`config.mk`:
```
export PLATFORM = ihp-sg13g2
export DESIGN_NAME = shift_sequencer_flat
export DESIGN_NICKNAME = d
export VERILOG_FILES = /design/src/rtl/shift_sequencer_if.sv /design/src/rtl/shift_sequencer.sv /design/src/flat_wrapper.sv
export SDC_FILE = /design/constraint.sdc
export NUM_CORES = 1
export LEC_CHECK = 0
export ABC_AREA = 1
export BUFFER_PORTS_ARGS = -buffer_cell sg13g2_buf_2
export CORE_MARGIN = 17
export CORE_UTILIZATION = 35
export DETAILED_ROUTE_END_ITERATION = 16
export HOLD_SLACK_MARGIN = 0.1
export PLACE_DENSITY_LB_ADDON = 0.25
export RECOVER_POWER = 50
export SLEW_MARGIN = 5
export SYNTH_ARGS = -nofsm -noshare
export SYNTH_HDL_FRONTEND = slang
export SYNTH_SLANG_ARGS = --single-unit
```
`constraint.sdc`:
```
create_clock -name clk -period 1.31 [get_ports clk]
set_clock_uncertainty 0.2 [all_clocks]
set_input_delay 0.131 -clock clk [delete_from_list [all_inputs] [get_ports clk]]
set_output_delay 0.131 -clock clk [all_outputs]
set_load 0.02 [all_outputs]
```
`src/rtl/shift_sequencer_if.sv`:
```
// Handshake and ALU-drive bundle between microcode, shift sequencer and ALU.
interface shift_sequencer_if;
  localparam int unsigned OP_W      = 5;
  localparam int unsigned DATA_W    = 16;
  localparam int unsigned CNT_W     = 5;
  localparam int unsigned FLAG_W    = 16;
  localparam int unsigned ALU_OUT_W = 32;

  // Microcode request side
  logic                 start;
  logic [OP_W-1:0]      op;
  logic                 is_8_bit;
  logic [DATA_W-1:0]    operand;
  logic [CNT_W-1:0]     count;
  logic [FLAG_W-1:0]    flags_in;
  logic [DATA_W-1:0]    result;
  logic [FLAG_W-1:0]    flags_out;
  logic                 busy;
  logic                 done;

  // Shared ALU side
  logic [DATA_W-1:0]    alu_a;
  logic [OP_W-1:0]      alu_op;
  logic                 alu_is_8_bit;
  logic [FLAG_W-1:0]    alu_flags_in;
  logic [CNT_W-1:0]     alu_shift_count;
  logic                 alu_multibit_shift;
  logic [ALU_OUT_W-1:0] alu_out;
  logic [FLAG_W-1:0]    alu_flags_out;
  logic                 alu_busy;

  // Requester side: microcode engine plus the ALU it shares
  modport master (
    output start, op, is_8_bit, operand, count, flags_in,
    output alu_out, alu_flags_out, alu_busy,
    input  result, flags_out, busy, done,
    input  alu_a, alu_op, alu_is_8_bit, alu_flags_in, alu_shift_count, alu_multibit_shift
  );

  // Sequencer side
  modport slave (
    input  start, op, is_8_bit, operand, count, flags_in,
    input  alu_out, alu_flags_out, alu_busy,
    output result, flags_out, busy, done,
    output alu_a, alu_op, alu_is_8_bit, alu_flags_in, alu_shift_count, alu_multibit_shift
  );
endinterface

```
`src/rtl/shift_sequencer.sv`:
```
// Iterates the shared ALU one 1-bit shift/rotate step per cycle until the
// requested count is exhausted, then pulses done for one cycle.
module shift_sequencer (
  input  logic              clk,
  input  logic              reset,
  shift_sequencer_if.slave  bus
);
  localparam int unsigned OP_W   = 5;
  localparam int unsigned DATA_W = 16;
  localparam int unsigned CNT_W  = 5;
  localparam int unsigned FLAG_W = 16;

  localparam logic [OP_W-1:0] ALUOP_SHL = OP_W'(9);
  localparam logic [OP_W-1:0] ALUOP_SHR = OP_W'(10);
  localparam logic [OP_W-1:0] ALUOP_SAR = OP_W'(11);
  localparam logic [OP_W-1:0] ALUOP_ROL = OP_W'(12);
  localparam logic [OP_W-1:0] ALUOP_ROR = OP_W'(13);
  localparam logic [OP_W-1:0] ALUOP_RCL = OP_W'(14);
  localparam logic [OP_W-1:0] ALUOP_RCR = OP_W'(15);

  typedef enum logic [1:0] {
    ST_IDLE = 2'd0,
    ST_RUN  = 2'd1,
    ST_DONE = 2'd2
  } state_t;

  state_t              r_state;
  logic [DATA_W-1:0]   r_value;
  logic [FLAG_W-1:0]   r_flags;
  logic [CNT_W-1:0]    r_remaining;
  logic [OP_W-1:0]     r_op;
  logic                r_is_8_bit;
  logic                r_busy;
  logic                r_done;

  state_t              w_state_next;
  logic [DATA_W-1:0]   w_value_next;
  logic [FLAG_W-1:0]   w_flags_next;
  logic [CNT_W-1:0]    w_remaining_next;
  logic [OP_W-1:0]     w_op_next;
  logic                w_is_8_bit_next;
  logic                w_is_shift;
  logic                w_unused_alu_hi;

  // Only the shift/rotate family is iterated; anything else passes through
  assign w_is_shift = (bus.op inside {ALUOP_SHL, ALUOP_SHR, ALUOP_SAR,
                                      ALUOP_ROL, ALUOP_ROR, ALUOP_RCL, ALUOP_RCR});

  // Upper half of the ALU result is meaningless for a 16-bit shift
  assign w_unused_alu_hi = ^bus.alu_out[31:16];

  // Next-state and working-register update
  always_comb begin
    w_state_next     = r_state;
    w_value_next     = r_value;
    w_flags_next     = r_flags;
    w_remaining_next = r_remaining;
    w_op_next        = r_op;
    w_is_8_bit_next  = r_is_8_bit;
    case (r_state)
      ST_IDLE: begin
        if (bus.start) begin
          w_op_next        = bus.op;
          w_is_8_bit_next  = bus.is_8_bit;
          w_flags_next     = bus.flags_in;
          w_value_next     = bus.is_8_bit ? {8'h00, bus.operand[7:0]} : bus.operand;
          w_remaining_next = bus.count;
          w_state_next     = ((bus.count != '0) && w_is_shift) ? ST_RUN : ST_DONE;
        end
      end
      ST_RUN: begin
        if (!bus.alu_busy) begin
          w_value_next     = bus.alu_out[DATA_W-1:0];
          w_flags_next     = bus.alu_flags_out;
          w_remaining_next = r_remaining - CNT_W'(1);
          if (r_remaining == CNT_W'(1)) begin
            w_state_next = ST_DONE;
          end
        end
      end
      ST_DONE: begin
        w_state_next = ST_IDLE;
      end
      default: begin
        w_state_next = ST_IDLE;
      end
    endcase
  end

  // State and working registers; busy/done are registered decodes of next state
  always_ff @(posedge clk) begin
    if (reset) begin
      r_state     <= ST_IDLE;
      r_value     <= '0;
      r_flags     <= '0;
      r_remaining <= '0;
      r_op        <= '0;
      r_is_8_bit  <= 1'b0;
      r_busy      <= 1'b0;
      r_done      <= 1'b0;
    end else begin
      r_state     <= w_state_next;
      r_value     <= w_value_next;
      r_flags     <= w_flags_next;
      r_remaining <= w_remaining_next;
      r_op        <= w_op_next;
      r_is_8_bit  <= w_is_8_bit_next;
      r_busy      <= (w_state_next != ST_IDLE);
      r_done      <= (w_state_next == ST_DONE);
    end
  end

  assign bus.result             = r_value;
  assign bus.flags_out          = r_flags;
  assign bus.busy               = r_busy;
  assign bus.done               = r_done;
  assign bus.alu_a              = r_value;
  assign bus.alu_op             = r_op;
  assign bus.alu_is_8_bit       = r_is_8_bit;
  assign bus.alu_flags_in       = r_flags;
  assign bus.alu_shift_count    = CNT_W'(1);
  assign bus.alu_multibit_shift = 1'b0;
endmodule

```
`src/flat_wrapper.sv`:
```
// flat-port wrapper written by rule: the top's interface ports become plain ports
module shift_sequencer_flat 
  (clk, reset, bus_start, bus_op, bus_is_8_bit, bus_operand, bus_count, bus_flags_in, bus_alu_out, bus_alu_flags_out, bus_alu_busy, bus_result, bus_flags_out, bus_busy, bus_done, bus_alu_a, bus_alu_op, bus_alu_is_8_bit, bus_alu_flags_in, bus_alu_shift_count, bus_alu_multibit_shift);
  shift_sequencer_if bus_i ();
  input  logic clk;
  input  logic reset;
  input wire logic [$bits(bus_i.start)-1:0] bus_start;
  input wire logic [$bits(bus_i.op)-1:0] bus_op;
  input wire logic [$bits(bus_i.is_8_bit)-1:0] bus_is_8_bit;
  input wire logic [$bits(bus_i.operand)-1:0] bus_operand;
  input wire logic [$bits(bus_i.count)-1:0] bus_count;
  input wire logic [$bits(bus_i.flags_in)-1:0] bus_flags_in;
  input wire logic [$bits(bus_i.alu_out)-1:0] bus_alu_out;
  input wire logic [$bits(bus_i.alu_flags_out)-1:0] bus_alu_flags_out;
  input wire logic [$bits(bus_i.alu_busy)-1:0] bus_alu_busy;
  output wire logic [$bits(bus_i.result)-1:0] bus_result;
  output wire logic [$bits(bus_i.flags_out)-1:0] bus_flags_out;
  output wire logic [$bits(bus_i.busy)-1:0] bus_busy;
  output wire logic [$bits(bus_i.done)-1:0] bus_done;
  output wire logic [$bits(bus_i.alu_a)-1:0] bus_alu_a;
  output wire logic [$bits(bus_i.alu_op)-1:0] bus_alu_op;
  output wire logic [$bits(bus_i.alu_is_8_bit)-1:0] bus_alu_is_8_bit;
  output wire logic [$bits(bus_i.alu_flags_in)-1:0] bus_alu_flags_in;
  output wire logic [$bits(bus_i.alu_shift_count)-1:0] bus_alu_shift_count;
  output wire logic [$bits(bus_i.alu_multibit_shift)-1:0] bus_alu_multibit_shift;
  assign bus_i.start = bus_start;
  assign bus_i.op = bus_op;
  assign bus_i.is_8_bit = bus_is_8_bit;
  assign bus_i.operand = bus_operand;
  assign bus_i.count = bus_count;
  assign bus_i.flags_in = bus_flags_in;
  assign bus_i.alu_out = bus_alu_out;
  assign bus_i.alu_flags_out = bus_alu_flags_out;
  assign bus_i.alu_busy = bus_alu_busy;
  assign bus_result = bus_i.result;
  assign bus_flags_out = bus_i.flags_out;
  assign bus_busy = bus_i.busy;
  assign bus_done = bus_i.done;
  assign bus_alu_a = bus_i.alu_a;
  assign bus_alu_op = bus_i.alu_op;
  assign bus_alu_is_8_bit = bus_i.alu_is_8_bit;
  assign bus_alu_flags_in = bus_i.alu_flags_in;
  assign bus_alu_shift_count = bus_i.alu_shift_count;
  assign bus_alu_multibit_shift = bus_i.alu_multibit_shift;
  shift_sequencer u_core (.clk(clk), .reset(reset), .bus(bus_i));
endmodule
```
`ihp-sg13g2_excerpts/config.mk`:
```
# From ihp-sg13g2/config.mk (excerpt)
# A value set with ?= is a default, which the design's own settings replace.
export DONT_USE_CELLS += \
sg13g2_lgcp_1 \
sg13g2_sighold \
sg13g2_slgcp_1 \
sg13g2_dfrbp_2
export IO_PLACER_V ?= Metal2
export IO_PLACER_H ?= Metal3
export CORE_MARGIN ?= 17.5
export PLACE_DENSITY ?= 0.65
export MIN_ROUTING_LAYER    ?= Metal2
export MAX_ROUTING_LAYER    ?= Metal5
```
`ihp-sg13g2_excerpts/tech.lef`:
```
# From ihp-sg13g2/lef/sg13g2_tech.lef (excerpt)
LAYER Metal1
  TYPE ROUTING ;
  DIRECTION HORIZONTAL ;
  PITCH 0.42 ;
  WIDTH 0.16 ;
END Metal1
LAYER Metal2
  TYPE ROUTING ;
  DIRECTION VERTICAL ;
  PITCH 0.48 ;
  WIDTH 0.20 ;
END Metal2
LAYER Metal3
  TYPE ROUTING ;
  DIRECTION HORIZONTAL ;
  PITCH 0.42 ;
  WIDTH 0.20 ;
END Metal3
LAYER Metal4
  TYPE ROUTING ;
  DIRECTION VERTICAL ;
  PITCH 0.48 ;
  WIDTH 0.20 ;
END Metal4
LAYER Metal5
  TYPE ROUTING ;
  DIRECTION HORIZONTAL ;
  PITCH 0.42 ;
  WIDTH 0.20 ;
END Metal5
# From ihp-sg13g2/lef/sg13g2_stdcell.lef (excerpt)
SITE CoreSite
  CLASS CORE ;
  SIZE 0.48 BY 3.78 ;
END CoreSite
```
`ihp-sg13g2_excerpts/setRC.tcl`:
```
# From ihp-sg13g2/setRC.tcl (excerpt)
# kohm/um and pF/um, for estimates until the routed wires are extracted.
set_layer_rc -layer Metal2 -resistance 2.53519E-03 -capacitance 1.69121E-04
set_layer_rc -layer Metal3 -resistance 1.54329E-03 -capacitance 1.82832E-04
set_layer_rc -layer Metal4 -resistance 6.31424E-04 -capacitance 1.66454E-04
set_layer_rc -layer Metal5 -resistance 6.84051E-04 -capacitance 8.57431E-05
set_wire_rc -signal -resistance 2.07259E-03 -capacitance 1.73072E-04
set_wire_rc -clock -resistance 2.48603E-03 -capacitance 1.44812E-04
```
`ihp-sg13g2_excerpts/cells.lib`:
```
/* Excerpt of the cell library that the flow read, with its values unchanged. Cells: for some kinds
   of gate, the type with the most total area after synthesis of run 1. It also covers part of the
   worst setup path after layout of run 1. Some of that path's arcs have their delay table, with
   only the index points near the path's slews and loads. Where several tables fit an arc's edges,
   the slowest sets its delay; tables that set no delay on this path are left out. The other tables
   are samples, cut to their first index points. Other cells, attributes and tables are omitted. */
/* ihp-sg13g2/lib/sg13g2_stdcell_typ_1p20V_25C.lib */
library (sg13g2_stdcell_typ_1p20V_25C) {
  delay_model : table_lookup;
  capacitive_load_unit (1,pf);
  leakage_power_unit : "1pW";
  time_unit : "1ns";
  voltage_unit : "1V";
  input_threshold_pct_fall : 50;
  input_threshold_pct_rise : 50;
  nom_temperature : 25;
  nom_voltage : 1.2;
  output_threshold_pct_fall : 50;
  output_threshold_pct_rise : 50;
  slew_lower_threshold_pct_fall : 20;
  slew_lower_threshold_pct_rise : 20;
  slew_upper_threshold_pct_fall : 80;
  slew_upper_threshold_pct_rise : 80;
  operating_conditions (sg13g2_stdcell_typ_1p20V_25C) {
    process : 1;
    temperature : 25;
    voltage : 1.2;
  }
  lu_table_template (TIMING_DELAY_7x7ds1) {
    variable_1 : input_net_transition;
    variable_2 : total_output_net_capacitance;
  }
  power_lut_template (passive_POWER_7x1ds1) {
    variable_1 : input_transition_time;
  }
  cell (sg13g2_a21oi_1) {
    area : 9.072;
    cell_leakage_power : 114.477;
    pin (Y) {
      direction : "output";
      function : "!((A1*A2)+B1)";
      timing () {
        related_pin : "B1";
        timing_sense : negative_unate;
        timing_type : combinational;
        when : "(A1 * !A2)";
        cell_rise (TIMING_DELAY_7x7ds1) {
          index_1 ("0.0186, 0.0966");
          index_2 ("0.001, 0.0234");
          values ( \
            "0.0442518, 0.177882", \
            "0.0714742, 0.213119" \
          );
        }
      }
    }
    pin (A1) {
      direction : "input";
      capacitance : 0.00301392;
    }
    pin (A2) {
      direction : "input";
      capacitance : 0.00304949;
    }
    pin (B1) {
      direction : "input";
      capacitance : 0.00287829;
    }
  }
  cell (sg13g2_buf_1) {
    area : 7.2576;
    cell_leakage_power : 110.317;
    pin (X) {
      direction : "output";
      function : "A";
    }
    pin (A) {
      direction : "input";
      capacitance : 0.00226339;
    }
  }
  cell (sg13g2_dfrbpq_1) {
    area : 48.9888;
    cell_leakage_power : 510.516;
    pin (Q) {
      direction : "output";
      function : "IQ";
    }
    pin (CLK) {
      direction : "input";
      capacitance : 0.00276968;
      internal_power () {
        rise_power (passive_POWER_7x1ds1) {
          index_1 ("0.0186, 0.0966, 0.174");
          values ( \
            "0.0110468, 0.0106605, 0.0106869" \
          );
        }
      }
    }
    pin (D) {
      direction : "input";
      capacitance : 0.00141962;
    }
    pin (RESET_B) {
      direction : "input";
      capacitance : 0.00508666;
    }
    ff (IQ,IQN) {
      clear : "RESET_B'";
      clocked_on : "CLK";
      next_state : "D";
    }
  }
  cell (sg13g2_dlygate4sd3_1) {
    area : 16.3296;
    pin (X) {
      direction : "output";
      function : "A";
      timing () {
        related_pin : "A";
        timing_sense : positive_unate;
        timing_type : combinational;
        cell_fall (TIMING_DELAY_7x7ds1) {
          index_1 ("0.0186, 0.0966");
          index_2 ("0.001, 0.0234");
          values ( \
            "0.35893, 0.437052", \
            "0.402075, 0.480173" \
          );
        }
      }
    }
    pin (A) {
      direction : "input";
      capacitance : 0.00150175;
    }
  }
  cell (sg13g2_nor2b_1) {
    area : 9.072;
    cell_leakage_power : 130.258;
    pin (Y) {
      direction : "output";
      function : "!(A+!B_N)";
    }
    pin (A) {
      direction : "input";
      capacitance : 0.00292348;
    }
    pin (B_N) {
      direction : "input";
      capacitance : 0.00226593;
    }
  }
  cell (sg13g2_nor2b_2) {
    area : 12.7008;
    pin (Y) {
      direction : "output";
      function : "!(A+!B_N)";
      timing () {
        related_pin : "B_N";
        timing_sense : positive_unate;
        timing_type : combinational;
        cell_rise (TIMING_DELAY_7x7ds1) {
          index_1 ("0.0186, 0.0966");
          index_2 ("0.001, 0.0468");
          values ( \
            "0.0785573, 0.213982", \
            "0.116584, 0.252127" \
          );
        }
      }
    }
    pin (A) {
      direction : "input";
      capacitance : 0.00567165;
    }
    pin (B_N) {
      direction : "input";
      capacitance : 0.00268047;
    }
  }
  cell (sg13g2_o21ai_1) {
    area : 9.072;
    cell_leakage_power : 126.64;
    pin (Y) {
      direction : "output";
      function : "!((A1+A2)*B1)";
      timing () {
        related_pin : "A2";
        timing_sense : negative_unate;
        timing_type : combinational;
        cell_fall (TIMING_DELAY_7x7ds1) {
          index_1 ("0.0186, 0.0966, 0.174");
          index_2 ("0.001, 0.0234, 0.039");
          values ( \
            "0.0393224, 0.133673, 0.19786", \
            "0.0625656, 0.168741, 0.233757", \
            "0.0752713, 0.197652, 0.26575" \
          );
        }
      }
    }
    pin (A1) {
      direction : "input";
      capacitance : 0.00337155;
    }
    pin (A2) {
      direction : "input";
      capacitance : 0.0033406;
    }
    pin (B1) {
      direction : "input";
      capacitance : 0.00320963;
    }
  }
}
```
; ---- Word-level counts from Yosys, hierarchy flattened
; Index checks and enable logic that the tools add are counted.
[word_totals]
output_inout_bits = 78
n_memories = 0
latchBits = 0
romBits = 0
register_bits = 47
mem_bits_rw = 0
in_bits = 95
[op_classes]
n_eq_ne = 12
multipliers = 0
n_mux = 15
n_reduce_logical = 8
add_sub_neg = 1
div = 0
shift = 0
order_cmp = 0
bitwise_logic = 0
[op_table]
columns = cell, count
row1 = $mux W16, 5
row2 = $pmux W16 S2, 2
row3 = $eq A5 B4 Y1 const B, 7
row4 = $mux W5, 2
row5 = $pmux W5 S2, 1
row6 = $mux W2, 4
row7 = $reduce_bool A7 Y1, 1
row8 = $eq A5 B1 Y1 const B, 1
row9 = $reduce_bool A5 Y1, 1
row10 = $sub A5 B1 Y5 const B, 1
row11 = $ne A2 B2 Y1 const B, 2
row12 = $pmux W2 S2, 1
row13 = $reduce_bool A2 Y1, 2
row14 = $reduce_and A3 Y1, 1
row15 = $eq A2 B1 Y1 const B, 1
row16 = $eq A2 B2 Y1 const B, 1
row17 = $logic_not A2 Y1, 1
row18 = $reduce_and A2 Y1, 1
row19 = $logic_and A1 B1 Y1, 1

; ---- Logic depth before layout (Yosys ltp)
; Gate-level depths: netlist of run 1.
[depth]
word_depth = 7
mapped_depth = 10

; ---- Worst setup path after synthesis of run 1
; OpenSTA, ideal clock, no wires.
[synth_timing]
path_kind = register to register
from = register u_core.r_state[1]
to = register u_core.r_remaining[3]
path_buffers = 2
stages_incl_launch_ff = 8
period_less_slack_ps = 1068
required_time_ps = 988
slack_ps = 242
arrival_time_ps = 745
setup_time_ps = 122
path_cell_list = dfrbpq_1 -> nor2_2 -> nor2_2 -> nor2b_2 -> buf_8 -> buf_16 -> nand3_1 -> a21oi_1
[synth_between]
elab_chain_len = 3
[synth_rtl]
columns = element, line_no
row1 = from (decl), shift_sequencer.sv:27  ; state_t r_state;
row2 = from (signal assigned), shift_sequencer.sv:102  ; r_state <= w_state_next;
row3 = $eq A2 B1 Y1 or $logic_not A2 Y1 (tied branches), shift_sequencer.sv:60  ; case (r_state)
row4 = $ne A2 B2 Y1 (no source line) or $reduce_bool A2 Y1 (tied branches), --
row5 = $reduce_and A3 Y1 (no source line), --
row6 = to (signal assigned), shift_sequencer.sv:105  ; r_remaining <= w_remaining_next;
row7 = to (decl), shift_sequencer.sv:30  ; logic [CNT_W-1:0] r_remaining;
; Parallel ways exist; a longest one is shown, timed or not.
; A chain may end at the register's enable or synchronous reset.

; ---- Final worst setup path of run 1
[layout_timing]
from = input port bus_alu_busy
to = register u_core.r_value[8], in the netlist u_core.bus.alu_a[8]
[layout_between]
elab_chain_len = 2
[layout_rtl]
columns = element, line_no
row1 = from (decl), flat_wrapper.sv:15  ; input wire logic [$bits(bus_i.alu_busy)-1:0] bus_alu_busy;
row2 = $ne A2 B2 Y1 (no source line), --
row3 = $reduce_and A3 Y1 (no source line), --
row4 = to (signal assigned), shift_sequencer.sv:103  ; r_value <= w_value_next;
row5 = to (decl), shift_sequencer.sv:28  ; logic [DATA_W-1:0] r_value;
; Every way passes these cells.

; ---- The excerpt's cells in the synthesized netlist of run 1
[synth_cell_usage]
columns = cell_type, count, area_um2
row1 = dfrbpq_1, 46, 2253.5
row2 = a21oi_1, 70, 635.0
row3 = o21ai_1, 57, 517.1
row4 = buf_1, 43, 312.1
row5 = nor2b_1, 27, 244.9
row6 = nor2b_2, 2, 25.4
row7 = types not in the excerpt (18), 84, 763.9
row8 = all cells, 329, 4751.9

; ---- Worst setup path after layout of run 1, arc by arc
; Loads are pin plus wire capacitance. Wire resistance can move a delay away from a plain table lookup.
[layout_path_start]
path_kind = input to register
port_arrival_ns = 0.1310
[layout_path_arcs]
columns = cell_type, pins, edge_in_out, input_wire_delay_ns, input_slew_ns, fanout, load_cap_pF, arc_delay_ns
row1 = dlygate4sd3_1, A -> X, fall -> fall, 0.0000, 0.0000, 1, 0.0059, 0.3658
row2 = buf_2, A -> X, fall -> fall, 0.0001, 0.0449, 2, 0.0088, 0.0838
row3 = nand2_1, B -> Y, fall -> rise, 0.0000, 0.0271, 1, 0.0042, 0.0387
row4 = nor2b_2, B_N -> Y, rise -> rise, 0.0000, 0.0313, 2, 0.0177, 0.1341
row5 = buf_4, A -> X, rise -> rise, 0.0003, 0.0892, 6, 0.0324, 0.1343
row6 = buf_2, A -> X, rise -> rise, 0.0007, 0.0494, 6, 0.0312, 0.1173
row7 = o21ai_1, A2 -> Y, rise -> fall, 0.0003, 0.0732, 1, 0.0071, 0.0834
row8 = a21oi_1, B1 -> Y, fall -> rise, 0.0001, 0.0702, 1, 0.0039, 0.0801
[layout_capture]
arrival_time_ns = 1.1703
required_time_ns = 1.2103
slack_ns = 0.0400

==> flow_metrics.py, run 1 <==
metrics = {
    "pwr": {
        "p_total_mw": 3.53,
        "ir_worst_vdd_uv": 6060,
        "leakage_nw": 393,
        "p_seq_share_pct": 59.9,
        "internal-power_mw": 2.73,
        "p_sw_mw": 0.799,
        "p_comb_share_pct": 23.9,
        "sw_frac_of_total_pct": 22.6,
        "power_frac_clock_pct": 16.2,
        "p_per_area_nw_per_um2": 451,
    },
    "setup_path": {
        "cp-start-kind": "input port",
        "path_cells": "dlygate4sd3_1, buf_2, nand2_1, nor2b_2, buf_4, buf_2, o21ai_1, a21oi_1",
        "path_max_fanout": 6,
        "cp-end-kind": "flop",
        "required_ns": 1.21,
        "timing.critical_path.buf_inv": 4,
        "cp_common_cell": "buf_2",
        "r2r_slack_ns": 0.06,
        "critPathSlowestCell": "dlygate4sd3_1",
        "critPathMaxStageDelay_ns": 0.37,
        "worstSetupPathType": "in2reg",
        "critPathTopFamily": "buffers and inverters",
        "critPathArrivalTime_ns": 1.17,
    },
    "timing": {
        "fin_setup_tns_ns": 0,
        "maxSlewHeadroom_pct": 93.7,
        "maxSlewViolCount": 0,
        "hold_viol": 0,
        "fmax_mhz": 787,
        "rsz0062_at_grt": "true",
        "finalSetupViolations": 0,
        "period_minus_slack_ns": 1.27,
        "drv_fanout": 0,
        "worst_pin_slew_ns": 0.157,
        "holdWs_ns": 0.104,
        "setup_ws_ns": 0.0400,
        "period_share_pct": 96.9,
    },
    "final_layout": {
        "layout.nets": 701,
        "layout-drive-gt1-share_pct": 22.3,
        "antenna_cells": 0,
        "areaGrowthSynthToFinish_pct": 64.6,
        "fill_cells": 747,
        "regArea_um2": 2260,
        "multi_input_area_um2": 1770,
    },
    "logic_synthesis": {
        "netlist_top_cells_count": "70 x a21oi_1, 57 x o21ai_1, 46 x dfrbpq_1, 43 x buf_1, 27 x nor2b_1",
        "ys_warn_count": 1,
        "syn-cell-area_um2": 4750,
        "ys_seq_area_share_pct": 47.4,
        "ys_ff_latch": 46,
        "post-synth-top-area-fraction_pct": 47.4,
        "synthCells": 329,
        "synthTopCellsByArea": "dfrbpq_1 47%, a21oi_1 13%, o21ai_1 11%",
        "synth_ff_type": "dfrbpq_1",
        "avgSynthCellArea_um2": 14.4,
        "synth_most_common_cell": "a21oi_1",
        "synth_top_cell_by_area": "dfrbpq_1",
        "synth_cell_types": 24,
    },
    "die": {
        "start_util_pct": 36.1,
        "die_area_um2": 22700,
        "core_area_um2": 13200,
        "std_cell_rows": 30,
        "nWellTaps": 0,
        "io_pins": 173,
        "die_x_um": 151,
        "chipHeight_um": 151,
    },
    "drt": {
        "wl_um": 13900,
        "vias": 2955,
        "first_pass_iters": 4,
        "avgRoutedWirePerCell_um": 22.9,
        "viasPerCell": 4.88,
        "postRouteAntennaNets": 0,
        "drcViolationCount": 0,
        "drt_iter0_drc": 135,
    },
    "cts": {
        "clk-insertion-delay-late_ns": 0.23,
        "cts_buffers": 9,
        "cts_sinks": 46,
        "cts_buffer_depth": 2,
        "clk_pin_slew_ns": 0.05,
        "cts_tree": "built",
        "htreeDepth": 3,
        "clockRootBuffer": "buf_4",
    },
    "hold_path": {
        "hold_path_class": "reg2reg",
    },
    "run_status": {
        "status": "completed",
    },
    "global_routing": {
        "antenna_found_initial": 0,
        "grt_max_degree": 9,
        "grt_usage_pct": 8.31,
        "grt_first_pass_wirelength_um": 20900,
        "grt_overflow": 0,
        "first_global_vias": 3136,
    },
    "run": {
        "maxCapViolCount": 0,
    },
    "place": {
        "place_ws_ns": 0.0916,
        "gp_congestion": 0.571,
        "port_buffers": 150,
        "dp_hpwl_um": 9730,
    },
}
[logic make-up after synthesis]
| family | count (synthesis) | share of synthesized area (%) |
|---|---|---|
| AO/OA/AOI/OAI | 128 | 24.6 |
| buffers and inverters | 84 | 15.1 |
| AND/OR/NAND/NOR | 69 | 12.6 |
| flip-flops | 46 | 47.4 |
| other | 2 | 0.305 |
[power by group through the flow]
stage	sequential [mW]	clock [mW]	combinational [mW]
2_1_floorplan	2.19	0	0.368
3_3_place_gp	2.14	0	0.676
3_5_place_dp	2.14	0	0.683
4_1_cts	2.11	0.599	0.853
5_1_grt	2.12	0.656	0.920
6_report	2.11	0.572	0.845
[worst register-to-register path, stage delays in order, from the launching register on]
cell and delay [ns]:
dfrbpq_2 0.21, nor2b_2 0.07, nand2_2 0.06, inv_1 0.03, dlygate4sd3_1 0.38, nand3_1 0.08, a21oi_1 0.09
[final timing paths]
kind | start | end | cells after the start
hold / removal | u_core.bus.alu_op[4]$_SDFFE_PP0P_ | u_core.bus.alu_op[4]$_SDFFE_PP0P_ | 2
hold reg to reg | u_core.bus.alu_op[4]$_SDFFE_PP0P_ | u_core.bus.alu_op[4]$_SDFFE_PP0P_ | 2
setup reg to reg | u_core.r_state[1]$_SDFF_PP0_ | u_core.r_state[0]$_SDFF_PP0_ | 6
setup / recovery | bus_alu_busy | u_core.bus.alu_a[8]$_SDFFE_PP0P_ | 8
[metal layers]
metal / vias to the layer above / wire, um / part of all wire [%] / GRT usage, %
Metal5: - / 0 / 0 / 0
Metal2: 1308 / 7800 / 56 / 22.1
Metal4: 0 / 356 / 2.6 / 0
Metal3: 56 / 5730 / 41 / 12.3
Metal1: 1591 / - / - / -
[per-stage QoR]
stage | cells | area, um2 | util [%]
2_1_floorplan | 379 | 5110 | -
3_3_place_gp | 508 | 6320 | 48.0
6_report | 606 | 7820 | 59.4
4_1_cts | 605 | 7870 | 59.7
5_1_grt | 606 | 7820 | 59.4
3_5_place_dp | 508 | 6320 | 48.0
[sequential cells by signal, indices dropped and copies added (netlist names)]
| name | flops |
|---|---|
| u_core.r_remaining | 5 |
| u_core.bus.busy | 1 |
| u_core.bus.alu_is_8_bit | 1 |
| u_core.bus.alu_flags_in | 16 |
| u_core.bus.alu_a | 16 |
| u_core.r_state | 2 |
| u_core.bus.alu_op | 5 |
[area by class of cell]
class	instances	area share [%]
clock buffers	9	1.67
repair buffers	276	40.2
inverters	24	1.76
flip-flops and latches	46	28.8
tie cells	52	4.82
clock inverters	2	0.139
multi-input cells	197	22.6
[layout by cell type (no fill, tap or decap), types with 5 or more instances in the layout]
cell type      count
nand3_1            5
inv_1             24
tiehi             47
nand2_1           17
dlygate4sd3_1     86
nor2b_1           27
buf_8              8
nor2_1             8
o21ai_1           57
buf_4             15
buf_1             74
tielo              5
buf_2            102
dfrbpq_1          45
a21oi_1           70
[what timing repair did]
item / CTS / global route
setup buffers: 0 / 1
resized for setup: 0 / 15
hold endpoints to repair: 46 / 0
endpoints found under the setup margin: 0 / 17
hold buffers: 86 / 0
Note: power is estimated with default switching activity, not from simulation.
==> run 2: changes to the inputs <==
--- a/config.mk
+++ b/config.mk
@@ -7,8 +7,10 @@
 export LEC_CHECK = 0
 export ABC_AREA = 1
 export BUFFER_PORTS_ARGS = -buffer_cell sg13g2_buf_2
+export CELL_PAD_IN_SITES_DETAIL_PLACEMENT = 1
+export CELL_PAD_IN_SITES_GLOBAL_PLACEMENT = 2
 export CORE_MARGIN = 17
-export CORE_UTILIZATION = 35
+export CORE_UTILIZATION = 26
 export DETAILED_ROUTE_END_ITERATION = 16
 export HOLD_SLACK_MARGIN = 0.1
 export PLACE_DENSITY_LB_ADDON = 0.25
@@ -17,3 +19,4 @@
 export SYNTH_ARGS = -nofsm -noshare
 export SYNTH_HDL_FRONTEND = slang
 export SYNTH_SLANG_ARGS = --single-unit
+export TNS_END_PERCENT = 50
==> flow_metrics.py, run 2 (synthesized netlist as in run 1, its figures left out) <==
metrics = {
    "timing": {
        "drv_fanout": 0,
        "worst_pin_slew_ns": 0.165,
        "rsz0062_at_grt": "true",
        "maxSlewViolCount": 0,
        "holdWs_ns": 0.0699,
        "finalSetupViolations": 0,
        "period_minus_slack_ns": 1.26,
        "hold_viol": 0,
        "period_share_pct": 96.1,
        "fmax_mhz": 795,
        "maxSlewHeadroom_pct": 93.4,
    },
    "cts": {
        "clk-insertion-delay-late_ns": 0.23,
        "cts_sinks": 46,
        "cts_buffers": 9,
        "clockRootBuffer": "buf_4",
        "hold_buffers": 80,
        "htreeDepth": 3,
        "clk_pin_slew_ns": 0.04,
        "cts_tree": "built",
        "cts_buffer_depth": 2,
    },
    "pwr": {
        "p_total_mw": 3.52,
        "ir_worst_vdd_uv": 7610,
        "leakage_nw": 628,
        "power_frac_clock_pct": 16.3,
        "p_seq_share_pct": 60.2,
        "sw_frac_of_total_pct": 22.8,
        "p_sw_mw": 0.802,
        "internal-power_mw": 2.71,
        "p_comb_share_pct": 23.5,
        "p_per_area_nw_per_um2": 455,
    },
    "final_layout": {
        "final_cell_mix": "109 x buf_2, 86 x buf_1, 80 x dlygate4sd3_1",
        "final_common_cell": "buf_2",
        "final_cells": 611,
        "fill_cells": 1326,
        "final_area_um2": 7730,
        "layout-drive-gt1-share_pct": 21.8,
        "areaGrowthSynthToFinish_pct": 62.7,
        "antenna_cells": 0,
        "layout.nets": 706,
        "final_core_util_pct": 43.3,
    },
    "place": {
        "port_buffers": 150,
        "dp_hpwl_um": 10800,
        "place_inst": 519,
        "gp_congestion": 0.560,
        "post_dp_cell_area_um2": 6340,
    },
    "setup_path": {
        "critPathTopFamily": "buffers and inverters",
        "worstSetupPathType": "in2reg",
        "critPathArrivalTime_ns": 1.16,
        "required_ns": 1.21,
        "cp-end-kind": "flop",
        "timing.critical_path.buf_inv": 4,
        "critPathSlowestCell": "dlygate4sd3_1",
        "critPathMaxStageDelay_ns": 0.36,
        "cp-start-kind": "input port",
        "path_max_fanout": 8,
        "path_cells": "dlygate4sd3_1, buf_2, nand2_1, nor2b_2, buf_8, buf_1, o21ai_1, a21oi_1",
    },
    "global_routing": {
        "grt_first_pass_wirelength_um": 22700,
        "first_global_vias": 3266,
        "grt_overflow": 0,
        "grt_max_degree": 9,
        "grt_usage_pct": 7.02,
        "antenna_found_initial": 0,
    },
    "die": {
        "std_cell_rows": 35,
        "start_util_pct": 26.6,
        "chipHeight_um": 169,
        "core_area_um2": 17800,
        "die_x_um": 169,
        "nWellTaps": 0,
        "io_pins": 173,
        "die_area_um2": 28600,
    },
    "drt": {
        "postRouteAntennaNets": 0,
        "vias": 2899,
        "viasPerCell": 4.74,
        "wl_um": 14400,
        "drt_iter0_drc": 113,
        "first_pass_iters": 4,
        "drcViolationCount": 0,
        "avgRoutedWirePerCell_um": 23.5,
    },
    "run_status": {
        "status": "completed",
    },
    "hold_path": {
        "hold_path_class": "in2reg",
    },
    "run": {
        "maxCapViolCount": 0,
    },
}
run 2: cell count changes in the layout (fill, tap and decap cells not counted), sizes merged:
cell         before  now
dlygate4sd3      86   80
buf             199  210
run 2: per-layer routing:
layer / vias to the layer above / track usage (%) / routed length, um
Metal4: 0 / 0 / 220
Metal5: - / 0 / 0
Metal2: 1273 / 18.6 / 8110
Metal1: 1601 / - / -
Metal3: 25 / 10.4 / 6040
run 2: worst register-to-register path, stage delays in order (launching register included):
cell           delay [ns]
dfrbpq_1             0.21
nor2b_2              0.08
nand2_2              0.10
dlygate4sd3_1        0.42
a21oi_1              0.08
run 2: repair_timing:
item                                    4_1_cts  5_1_grt
resized for setup                             2        9
endpoints found under the hold margin        46        3
endpoints found under the setup margin        5       20
setup buffers                                 0        2
pin swaps                                     0        1
run 2: worst paths after layout:
| check | from | to | slack (ns) | cells after the start |
|---|---|---|---|---|
| hold / removal | bus_start | u_core.bus.alu_op[3]$_SDFFE_PP0P_ | 0.07 | 5 |
| setup / recovery | bus_alu_busy | u_core.bus.alu_flags_in[12]$_SDFFE_PP0P_ | 0.05 | 8 |
| setup reg to reg | u_core.r_state[1]$_SDFF_PP0_ | u_core.bus.alu_op[3]$_SDFFE_PP0P_ | 0.10 | 4 |
| hold reg to reg | u_core.bus.alu_is_8_bit$_SDFFE_PP0P_ | u_core.bus.alu_is_8_bit$_SDFFE_PP0P_ | 0.09 | 2 |
run 2: area by class of cell:
type	count	area, um2	area share (%)
clock buffers	9	131	1.69
clock inverters	2	10.9	0.141
inverters	24	138	1.78
multi-input cells	197	1770	22.9
flip-flops and latches	46	2250	29.1
tie cells	52	377	4.88
repair buffers	281	3050	39.5
run 2: per-stage QoR:
stage	setup slack [ns]	setup TNS, ns
floorplan	0.242	0
global placement	0.0987	0
detailed placement	-0.190	-0.785
CTS	0.0121	0
global route	-0.00652	-0.00652
finish	0.0516	0
run 2: power by group through the flow:
| stage | Sequential [mW] | Combinational (mW) | Clock, mW |
|---|---|---|---|
| finish | 2.12 | 0.827 | 0.574 |
| global route | 2.13 | 0.912 | 0.664 |
| CTS | 2.12 | 0.848 | 0.609 |
| detailed placement | 2.14 | 0.695 | 0 |
| global placement | 2.14 | 0.686 | 0 |
| floorplan | 2.19 | 0.368 | 0 |
==> run 3: changes to the inputs <==
--- a/config.mk
+++ b/config.mk
@@ -9,6 +9,7 @@
 export BUFFER_PORTS_ARGS = -buffer_cell sg13g2_buf_2
 export CELL_PAD_IN_SITES_DETAIL_PLACEMENT = 1
 export CELL_PAD_IN_SITES_GLOBAL_PLACEMENT = 2
+export CORE_ASPECT_RATIO = 0.9
 export CORE_MARGIN = 17
 export CORE_UTILIZATION = 26
 export DETAILED_ROUTE_END_ITERATION = 16
==> flow_metrics.py, run 3 (synthesized netlist as in run 1, its figures left out) <==
metrics = {
    "run": {
        "maxCapViolCount": 0,
    },
    "final_layout": {
        "layout-drive-gt1-share_pct": 21.7,
        "final_common_cell": "buf_2",
        "layout.nets": 700,
        "final_cells": 605,
        "antenna_cells": 0,
        "fill_cells": 1296,
        "final_cell_mix": "102 x buf_2, 82 x dlygate4sd3_1, 80 x buf_1",
        "areaGrowthSynthToFinish_pct": 64.6,
    },
    "drt": {
        "drcViolationCount": 0,
        "viasPerCell": 4.79,
        "avgRoutedWirePerCell_um": 24.7,
        "postRouteAntennaNets": 0,
        "wl_um": 15000,
        "drt_iter0_drc": 118,
        "first_pass_iters": 4,
        "vias": 2900,
    },
    "cts": {
        "htreeDepth": 3,
        "cts_buffer_depth": 2,
        "clk-insertion-delay-late_ns": 0.18,
        "cts_sinks": 46,
        "cts_buffers": 9,
        "clockRootBuffer": "buf_8",
        "clk_pin_slew_ns": 0.03,
        "cts_tree": "built",
    },
    "setup_path": {
        "critPathSlowestCell": "dlygate4sd3_1",
        "cp-startpoint": "reset",
        "cp-start-kind": "input port",
        "reg2reg_from": "u_core.r_state[0]$_SDFF_PP0_",
        "path_max_fanout": 7,
        "cp-end-kind": "flop",
        "critPathMaxStageDelay_ns": 0.36,
        "critPathTopFamily": "buffers and inverters",
        "path_cells": "dlygate4sd3_1, buf_2, inv_1, buf_2, buf_2, o21ai_1, a21oi_1",
        "worstSetupPathType": "in2reg",
        "required_ns": 1.15,
        "cp_common_cell": "buf_2",
        "critPathArrivalTime_ns": 1.07,
        "timing.critical_path.buf_inv": 5,
    },
    "global_routing": {
        "grt_first_pass_wirelength_um": 23600,
        "grt_max_degree": 9,
        "antenna_found_initial": 0,
        "grt_overflow": 0,
        "first_global_vias": 3423,
        "grt_usage_pct": 7.33,
    },
    "die": {
        "die_area_um2": 28600,
        "start_util_pct": 26.8,
        "nWellTaps": 0,
        "chipHeight_um": 162,
        "die_x_um": 177,
        "io_pins": 173,
        "core_area_um2": 17700,
        "std_cell_rows": 33,
    },
    "timing": {
        "hold_viol": 0,
        "drv_fanout": 0,
        "worst_pin_slew_ns": 0.188,
        "maxSlewViolCount": 0,
        "period_share_pct": 93.9,
        "finalSetupViolations": 0,
        "maxSlewHeadroom_pct": 92.5,
        "period_minus_slack_ns": 1.23,
        "fmax_mhz": 813,
        "fin_setup_tns_ns": 0,
    },
    "place": {
        "place_inst": 510,
        "dp_hpwl_um": 10900,
        "port_buffers": 150,
        "gp_congestion": 0.562,
    },
    "pwr": {
        "leakage_nw": 622,
        "p_per_area_nw_per_um2": 493,
        "p_total_mw": 3.86,
        "ir_worst_vdd_uv": 4310,
    },
    "run_status": {
        "status": "completed",
    },
    "hold_path": {
        "hold_path_class": "reg2reg",
        "hold_start": "u_core.bus.alu_op[2]$_SDFFE_PP0P_",
    },
}
run 3: cell count changes in the layout (fill, tap and decap cells not counted), sizes merged:
| cell | change |
|---|---|
| dlygate4sd2 | +1 |
| dlygate4sd3 | +2 |
| buf | -9 |
run 3: final cells by class:
class                           instances  area [um2]  share of cell area [%]
Inverter                               24         138                    1.76
Clock inverter                          2        10.9                   0.139
Multi-Input combinational cell        197        1770                    22.6
Timing Repair Buffer                  275        3060                    39.1
Clock buffer                            9         212                    2.71
Sequential cell                        46        2260                    28.9
Tie cell                               52         377                    4.83
run 3: per-stage QoR:
step                utilization, %  hold WS [ns]  worst slack (ns)  cell area (um2)
finish                        44.1        0.0940            0.0793             7820
global route                  44.1         0.112           -0.0123             7820
CTS                           44.4         0.101           0.00989             7870
detailed placement            35.5        0.0804           -0.0235             6290
global placement              35.4        0.0762            0.0829             6270
floorplan                        -       -0.0163             0.242             5110
run 3: worst paths after layout:
kind                                             to  slack, ns  depth (start not counted)
hold / removal    u_core.bus.alu_op[2]$_SDFFE_PP0P_       0.09                          2
setup / recovery  u_core.bus.alu_op[0]$_SDFFE_PP0P_       0.08                          7
hold reg to reg   u_core.bus.alu_op[2]$_SDFFE_PP0P_       0.09                          2
setup reg to reg   u_core.bus.alu_a[0]$_SDFFE_PP0P_       0.10                          9
run 3: tightest hold or removal path, cell delays in order (launching register included):
cell,delay (ns)
dfrbpq_1,0.17
inv_1,0.03
a21oi_1,0.05
run 3: layer usage:
metal / up-vias / wire length [um] / share of wire [%] / track usage (%)
Metal4: 0 / 186 / 1.2 / 0.111
Metal3: 22 / 6420 / 43 / 11.4
Metal5: - / 0 / 0 / 0
Metal1: 1592 / - / - / -
Metal2: 1286 / 8360 / 56 / 18.6
run 3: timing repair:
item	in CTS	in global routing
setup endpoints to repair	3	28
gates cloned	0	0
hold endpoints to repair	46	0
setup buffers	0	1
gates resized for setup	1	14
hold buffers	83	0
run 3: where the power goes:
| part | total (mW) | switching [mW] | internal, mW |
|---|---|---|---|
| logic | 0.836 | 0.428 | 0.407 |
| clock network | 0.895 | 0.385 | 0.510 |
| registers | 2.13 | 0.0636 | 2.06 |
